File: config.mk
export PLATFORM = ihp-sg13g2
export DESIGN_NAME = lfm_chirp_ctrl
export DESIGN_NICKNAME = d
export VERILOG_FILES = /design/src/rtl/lfm_chirp_ctrl.sv
export SDC_FILE = /design/constraint.sdc
export NUM_CORES = 1
export LEC_CHECK = 0
export BUFFER_PORTS_ARGS = -buffer_cell sg13g2_buf_1
export CORE_UTILIZATION = 52
export CTS_CLUSTER_DIAMETER = 120
export DETAILED_ROUTE_END_ITERATION = 8
export PLACE_DENSITY = 0.79
export SLEW_MARGIN = 25
export SYNTH_ARGS = -nofsm -noshare
export SYNTH_HDL_FRONTEND = slang
export SYNTH_SLANG_ARGS = --single-unit
File: constraint.sdc
create_clock -name i_clk -period 2.5 [get_ports i_clk]
set_clock_uncertainty 0.15 [all_clocks]
set_input_delay 0.5 -clock i_clk [delete_from_list [all_inputs] [get_ports i_clk]]
set_output_delay 0.5 -clock i_clk [all_outputs]
set_load 0.01 [all_outputs]
File: src/rtl/lfm_chirp_ctrl.sv
// ---------------------------------------------------------------------------------------------
// lfm_chirp_ctrl
//
// Linear-FM chirp sequencer that drives the phase_increment input of a downstream NCO.
// A start pulse launches one chirp: phase_increment steps from f_start by k_step every clock
// for chirp_len samples, with first/last/done framing strobes. All outputs are registered.
//
// Ports:
//   i_clk              system clock
//   i_rst              asynchronous, active-high reset
//   i_start            one-cycle chirp launch request (honoured only in IDLE with len != 0)
//   i_abort            synchronous abort of a running chirp
//   i_f_start          phase increment of sample 0
//   i_k_step           two's-complement per-sample delta (sweep rate)
//   i_chirp_len        number of samples in the chirp
//   o_phase_increment  phase increment to the NCO; 0 whenever o_chirp_valid is 0
//   o_chirp_valid      high on every chirp sample
//   o_chirp_first      high on sample 0 only
//   o_chirp_last       high on sample chirp_len-1 only
//   o_busy             high whenever the sequencer is not idle
//   o_done             one-cycle completion pulse, the cycle after the last sample
// ---------------------------------------------------------------------------------------------
module lfm_chirp_ctrl #(
  parameter int PHASE_WIDTH = 32,
  parameter int LEN_WIDTH   = 16
) (
  input  logic                   i_clk,
  input  logic                   i_rst,
  input  logic                   i_start,
  input  logic                   i_abort,
  input  logic [PHASE_WIDTH-1:0] i_f_start,
  input  logic [PHASE_WIDTH-1:0] i_k_step,
  input  logic [LEN_WIDTH-1:0]   i_chirp_len,
  output logic [PHASE_WIDTH-1:0] o_phase_increment,
  output logic                   o_chirp_valid,
  output logic                   o_chirp_first,
  output logic                   o_chirp_last,
  output logic                   o_busy,
  output logic                   o_done
);

  typedef enum logic [1:0] {
    StIdle = 2'd0,
    StRun  = 2'd1,
    StDone = 2'd2
  } state_t;

  state_t                 r_state;
  logic [PHASE_WIDTH-1:0] r_k_step;
  // Samples still to come after the one currently presented; 0 means the current one is last.
  logic [LEN_WIDTH-1:0]   r_remain;
  // Running phase accumulator; doubles as the registered NCO word since it is only
  // non-zero while a sample is being presented.
  logic [PHASE_WIDTH-1:0] r_phase;
  logic                   r_valid;
  logic                   r_first;
  logic                   r_last;
  logic                   r_busy;
  logic                   r_done;

  logic                   w_accept;
  logic                   w_len_is_one;
  logic                   w_cur_is_last;
  logic                   w_next_is_last;
  logic [LEN_WIDTH-1:0]   w_len_m1;

  assign w_accept       = i_start && (i_chirp_len != '0);
  assign w_len_is_one   = (i_chirp_len == LEN_WIDTH'(1));
  assign w_len_m1       = i_chirp_len - LEN_WIDTH'(1);
  assign w_cur_is_last  = (r_remain == '0);
  assign w_next_is_last = (r_remain == LEN_WIDTH'(1));

  always_ff @(posedge i_clk or posedge i_rst) begin
    if (i_rst) begin
      r_state  <= StIdle;
      r_k_step <= '0;
      r_remain <= '0;
      r_phase  <= '0;
      r_valid  <= 1'b0;
      r_first  <= 1'b0;
      r_last   <= 1'b0;
      r_busy   <= 1'b0;
      r_done   <= 1'b0;
    end else begin
      case (r_state)
        StIdle: begin
          // A zero-length request is dropped without touching any output.
          if (w_accept) begin
            r_state  <= StRun;
            r_k_step <= i_k_step;
            r_remain <= w_len_m1;
            r_phase  <= i_f_start;
            r_valid  <= 1'b1;
            r_first  <= 1'b1;
            r_last   <= w_len_is_one;
            r_busy   <= 1'b1;
            r_done   <= 1'b0;
          end
        end

        StRun: begin
          if (i_abort) begin
            // Abort wins over end-of-chirp: straight to idle, no done pulse.
            r_state  <= StIdle;
            r_remain <= '0;
            r_phase  <= '0;
            r_valid  <= 1'b0;
            r_first  <= 1'b0;
            r_last   <= 1'b0;
            r_busy   <= 1'b0;
            r_done   <= 1'b0;
          end else if (w_cur_is_last) begin
            r_state <= StDone;
            r_phase <= '0;
            r_valid <= 1'b0;
            r_first <= 1'b0;
            r_last  <= 1'b0;
            r_done  <= 1'b1;
          end else begin
            // Wrap-around of the accumulator is intentional (mod 2^PHASE_WIDTH).
            r_remain <= r_remain - LEN_WIDTH'(1);
            r_phase  <= r_phase + r_k_step;
            r_first  <= 1'b0;
            r_last   <= w_next_is_last;
          end
        end

        StDone: begin
          // Start and abort are both ignored here.
          r_state <= StIdle;
          r_done  <= 1'b0;
          r_busy  <= 1'b0;
        end

        default: begin
          r_state  <= StIdle;
          r_remain <= '0;
          r_phase  <= '0;
          r_valid  <= 1'b0;
          r_first  <= 1'b0;
          r_last   <= 1'b0;
          r_busy   <= 1'b0;
          r_done   <= 1'b0;
        end
      endcase
    end
  end

  assign o_phase_increment = r_phase;
  assign o_chirp_valid     = r_valid;
  assign o_chirp_first     = r_first;
  assign o_chirp_last      = r_last;
  assign o_busy            = r_busy;
  assign o_done            = r_done;

endmodule

==> impl_metrics.env, run 1 <==
export IMPL_status="finished with violations"
export IMPL_violations="fanout limit"
export IMPL_antenna_left=0
export IMPL_drv_fanout=1
export IMPL_io_buffer_count=120
export IMPL_grt_max_degree=17
export IMPL_syn2layout_area_growth_pct=21.3
export IMPL_synth_area_um2=10500
export IMPL_dp_hpwl_um=18200
export IMPL_min_path_type="reg -> reg"
export IMPL_htree_num_levels=4
export IMPL_ff2ff_setup_slack_ns=0.01
export IMPL_relSlewSlack_pct=87.4
export IMPL_cts_sinks=86
export IMPL_start_kind="register"
export IMPL_synth_fp_nets=824
export IMPL_diodes=0
export IMPL_r2r_end="o_phase_increment[29]"
export IMPL_nWellTaps=0
export IMPL_num_rows=37
export IMPL_power_total_mw=5.70
export IMPL_routed_wl_um=23100
export IMPL_synth_top_area_share_pct=40.1
export IMPL_synth_area_leaders="dfrbpq_1, o21ai_1, mux2_1"
export IMPL_route_metal4_wl_um=979
export IMPL_rsz0062_at_grt="yes"
export IMPL_yosysSeqAreaShare_pct=40.1
export IMPL_fin_ws_ns=0.0132
export IMPL_drc=0
export IMPL_cts_buffers=17
export IMPL_crit_fanout=4
export IMPL_fillers=1061
export IMPL_finalSetupViolCount=0
export IMPL_start_util_pct=53.0
export IMPL_drive_gt1_share_pct=5.68
export IMPL_setup_worst_path_start="r_k_step[1]"
export IMPL_dieArea_um2=31400
export IMPL_endpoint="o_phase_increment[29]"
export IMPL_antenna_found_initial=0
export IMPL_die_h_um=177
export IMPL_synth_seq_cells=86
export IMPL_wl_per_cell_um=24.3
export IMPL_multiInputGateArea_um2=5750
export IMPL_p_leak_nw=511
export IMPL_yosys_area_top_type="dfrbpq_1"
export IMPL_path_clk_slew_ns=0.03
export IMPL_worst_pin_slew_ns=0.317
export IMPL_cap_viol_max_count=0
export IMPL_clockBufferDepth=2
export IMPL_wl_metal3_um=10100
export IMPL_ctsRootBufferMaster="buf_8"
export IMPL_vdd_ir_drop_max_v=0.0131
export IMPL_worstPathArrival_ns=2.51
export IMPL_yosysWarningCount=1
export IMPL_crit_type="reg -> reg"
export IMPL_fmax_mhz=402
export IMPL_drtPass1Iterations=4
export IMPL_vias=5916
export IMPL_post_place_ws_ns=-0.0670
export IMPL_setup_worst_path_end_class="register"
export IMPL_finalMaxSlewViolations=0
export IMPL_ff_latch_area_um2=4220
export IMPL_postSynthAreaPerCell_um2=14.2
export IMPL_synth_ff_type="dfrbpq_1"
export IMPL_die_w_um=177
export IMPL_fin_tns_setup_ns=0
export IMPL_powerDensity_nw_per_um2=448
export IMPL_grt_pass1_vias=5768
export IMPL_fin_hold_ws_ns=0.142
export IMPL_utilization_pct=64.3
export IMPL_cts_tree="done"
export IMPL_via_per_inst=6.23
export IMPL_hold_violations=0
export IMPL_insertion_delay_ns=0.29
export IMPL_synthCells=740
export IMPL_wl_metal2_um=12000
export IMPL_gp_congestion=0.519
export IMPL_required_ns=2.52
export IMPL_core_area_um2=19800
export IMPL_grt_use_total_pct=9.85
export IMPL_nets=1026
export IMPL_cts_hold_buf=0
export IMPL_num_io_pins=121
export IMPL_grt_overflow=0
export IMPL_synth_cell_types=31
export IMPL_min_period_ns=2.49
export IMPL_grt_pass1_wl_um=36300
export IMPL_r2r_worst_path_cells=16
export IMPL_r2r_start="r_k_step[1]"
export IMPL_finalCritPeriodShare_pct=99.5
export IMPL_drt_iter0_drc=384
layer usage:
metal / vias to the layer above / share of wire, % / track usage, %
Metal2: 2648 / 52 / 25.0
Metal4: 4 / 4.2 / 0
Metal3: 200 / 44 / 15.5
Metal5: - / 0.091 / 0
Metal1: 3064 / - / -
repair_timing:
action                                  4_1_cts  5_1_grt
pin swaps                                    15       23
endpoints found under the setup margin        5       27
setup buffers                                 5       14
resized for setup                             1       20
synth_stat cells (21+ instances only):
cell type / number
a21oi_1: 57
a22oi_1: 32
buf_1: 36
dfrbpq_1: 86
inv_1: 36
mux2_1: 32
nand2_1: 61
nand3_1: 21
nor2_1: 57
nor3_1: 44
o21ai_1: 119
xnor2_1: 29
registers in the layout, summed over array words and instances, names as in the netlist:
| register | count |
|---|---|
| o_phase_increment | 32 |
| r_state | 1 |
| o_chirp_first | 1 |
| r_k_step | 32 |
| o_done | 1 |
| o_chirp_valid | 1 |
| o_busy | 1 |
| r_remain | 16 |
| o_chirp_last | 1 |
report_power, final:
part / switching (mW) / internal (mW)
clock network: 0.451 / 0.968
logic: 0.936 / 0.746
registers: 0.276 / 2.32
kinds of logic after synthesis:
kind of cell,after synthesis,synth area share (%)
buffers and inverters,87,5.76
flip-flops,86,40.1
XOR/XNOR,42,5.81
AND/OR/NAND/NOR,263,21.4
multiplexers,32,5.53
AO/OA/AOI/OAI,230,21.3
cell type report:
cell class                 instances  share of cell area, %
clock buffer                      17                   5.89
clock inverter                    10                  0.428
inverter                          36                   1.54
multi-input combinational        567                   45.2
sequential                        86                   33.2
timing repair buffer             234                   13.8
through the flow:
stage	cells	instance area [um2]
floorplan	740	10500
finish	950	12700
global route	950	12700
detailed placement	904	11700
global placement	904	11700
CTS	936	12500
cell usage in the layout (no fill, tap or decap), types with 29 or more instances in the layout:
master and count:
nor2_1 56, nor3_1 40, o21ai_1 119, a21oi_1 50, a22oi_1 32, mux2_1 32, xnor2_1 29, inv_1 46
dfrbpq_1 82, buf_1 219, nand2_1 61
worst max-delay path, cell delays in order, from the launching register on:
cell and delay (ns):
dfrbpq_2 0.19, nor2_1 0.10, o21ai_1 0.08, buf_2 0.11
buf_2 0.08, a21o_1 0.11, a21oi_2 0.09, a221oi_1 0.12
a221oi_1 0.19, a21o_2 0.17, a221oi_1 0.09, or2_1 0.14
a221oi_1 0.29, nor3_1 0.09, or4_1 0.21, a21oi_1 0.08
o21ai_1 0.06
worst min path at each step:
stage,from,endpoint,slack (ns),depth (start not counted)
CTS,o_busy,o_busy,0.14,2
finish,o_busy,o_busy,0.14,2
detailed placement,r_remain[8],r_remain[8],0.14,2
global placement,r_remain[8],r_remain[8],0.13,2
floorplan,r_remain[8],r_remain[8],0.12,2
global route,r_remain[8],r_remain[8],0.16,2
(Power assumes the default switching activity.)
==> run 2: changes to the inputs <==
Settings changed: CORE_ASPECT_RATIO set to 2, CTS_BUF_LIST set to sg13g2_buf_4 sg13g2_buf_8.
==> impl_metrics.env, run 2 (synthesized netlist as in run 1, its figures left out) <==
export IMPL_slowest_stage="dfrbpq_2"
export IMPL_min_period_ns=2.60
export IMPL_design_area_um2=12600
export IMPL_finalCritPeriodShare_pct=104
export IMPL_gp_congestion=0.570
export IMPL_fmax_mhz=384
export IMPL_p_leak_nw=507
export IMPL_start_kind="register"
export IMPL_relSlewSlack_pct=89.0
export IMPL_fin_tns_setup_ns=-0.480
export IMPL_drive_gt1_share_pct=5.51
export IMPL_cts_buffers=17
export IMPL_insertion_delay_ns=0.23
export IMPL_violations="fanout limit, setup timing"
export IMPL_cts_hold_buf=0
export IMPL_crit_fanout=4
export IMPL_antenna_left=0
export IMPL_worstPathArrival_ns=2.57
export IMPL_drv_fanout=1
export IMPL_grt_pass1_vias=5908
export IMPL_die_w_um=135
export IMPL_cp_cell_sequence="a22oi_1 > buf_1 > o21ai_1 > buf_2 > a21oi_2 > or3_1 > a221oi_1 > a221oi_1 > buf_2 > a21o_2 > buf_2 > a21oi_2 > nor3_1 > o21ai_1 > a22oi_1 > o21ai_1 > nand4_1 > nand3_1"
export IMPL_io_buffer_count=120
export IMPL_nWellTaps=0
export IMPL_start_util_pct=53.5
export IMPL_diodes=0
export IMPL_hold_violations=0
export IMPL_finalMaxSlewViolations=0
export IMPL_core_area_um2=19600
export IMPL_grt_max_degree=17
export IMPL_vias=6350
export IMPL_htree_num_levels=4
export IMPL_vdd_ir_drop_max_v=0.00550
export IMPL_drc=0
export IMPL_dieArea_um2=32000
export IMPL_status="finished with violations"
export IMPL_setup_worst_path_end_class="register"
export IMPL_grt_use_total_pct=11.0
export IMPL_fin_ws_ns=-0.105
export IMPL_crit_type="reg -> reg"
export IMPL_num_rows=52
export IMPL_worst_pin_slew_ns=0.276
export IMPL_grt_overflow=0
export IMPL_cap_viol_max_count=0
export IMPL_fillers=1029
export IMPL_powerDensity_nw_per_um2=420
export IMPL_rsz0062_at_grt="yes"
export IMPL_dpl_cell_area_um2=11800
export IMPL_grt_pass1_wl_um=39800
export IMPL_routed_wl_um=25500
export IMPL_required_ns=2.46
export IMPL_cts_sinks=86
export IMPL_via_per_inst=6.48
export IMPL_ctsRootBufferMaster="buf_8"
export IMPL_cts_tree="done"
export IMPL_final_cell_mix="buf_1, o21ai_1, dfrbpq_1"
export IMPL_final_common_cell="buf_1"
export IMPL_finalSetupViolCount=5
export IMPL_drt_iter0_drc=599
export IMPL_drtPass1Iterations=5
export IMPL_die_h_um=236
export IMPL_antenna_found_initial=0
export IMPL_syn2layout_area_growth_pct=19.8
export IMPL_dp_hpwl_um=20100
export IMPL_wl_per_cell_um=26.0
export IMPL_nets=1056
export IMPL_cp_slowest_stage_delay_ns=0.20
export IMPL_num_io_pins=121
export IMPL_path_clk_slew_ns=0.03
export IMPL_clockBufferDepth=2
export IMPL_min_path_type="reg -> reg"
[run 2: routing by layer]
layer	vias up	global-route usage [%]	wire length, um	share of wire [%]
Metal1	3127	-	-	-
Metal2	2864	30.3	13800	54
Metal3	349	14.0	9490	37
Metal4	10	1.68	2170	8.5
Metal5	-	0	21	0.082
[run 2: timing repair]
action / 4_1_cts / 5_1_grt
resized for setup: 9 / 9
setup buffers: 35 / 4
cloned: 0 / 0
pin swaps: 21 / 16
setup endpoints to repair: 5 / 28
[run 2: where the power goes]
group,switching (mW),total [mW],internal [mW]
clock network,0.365,0.873,0.507
logic,1.01,1.81,0.796
registers,0.277,2.60,2.32
total,1.65,5.28,3.62
[run 2: critical path: cells and delay by family (launching register included)]
kind	cells	cell delay (ns)
compound gates	10	1.25
buf+inv	4	0.42
flops	1	0.20
simple gates	4	0.45
[run 2: area by class of cell]
class	count	area [um2]	share of cell area (%)
inverters	36	196	1.56
multi-input cells	567	5740	45.6
repair buffers	264	1970	15.7
clock buffers	17	401	3.19
clock inverters	10	54.4	0.433
flip-flops and latches	86	4220	33.5
[run 2: final timing paths]
check,from,endpoint,slack [ns],depth (start not counted)
setup / recovery,r_k_step[1],o_phase_increment[30],-0.10,18
hold / removal,o_chirp_first,o_chirp_first,0.15,2
setup reg to reg,r_k_step[1],o_phase_increment[30],-0.10,18
hold reg to reg,o_chirp_first,o_chirp_first,0.15,2
max in group asynchronous,i_rst,o_phase_increment[21],1.24,4
min in group asynchronous,i_rst,r_remain[1],0.41,2
[run 2: stage by stage]
step           utilization [%]  hold WS [ns]  total power, mW  std cells  setup slack, ns
5_1_grt                   64.1         0.182             5.58        980           -0.303
3_5_place_dp              60.1         0.140             4.25        919           -0.206
3_3_place_gp              60.1         0.130             4.16        919          -0.0518
4_1_cts                   63.9         0.148             5.23        981         -0.00223
6_report                  64.1         0.149             5.28        980           -0.105
2_1_floorplan                -         0.120             3.73        740           0.0120
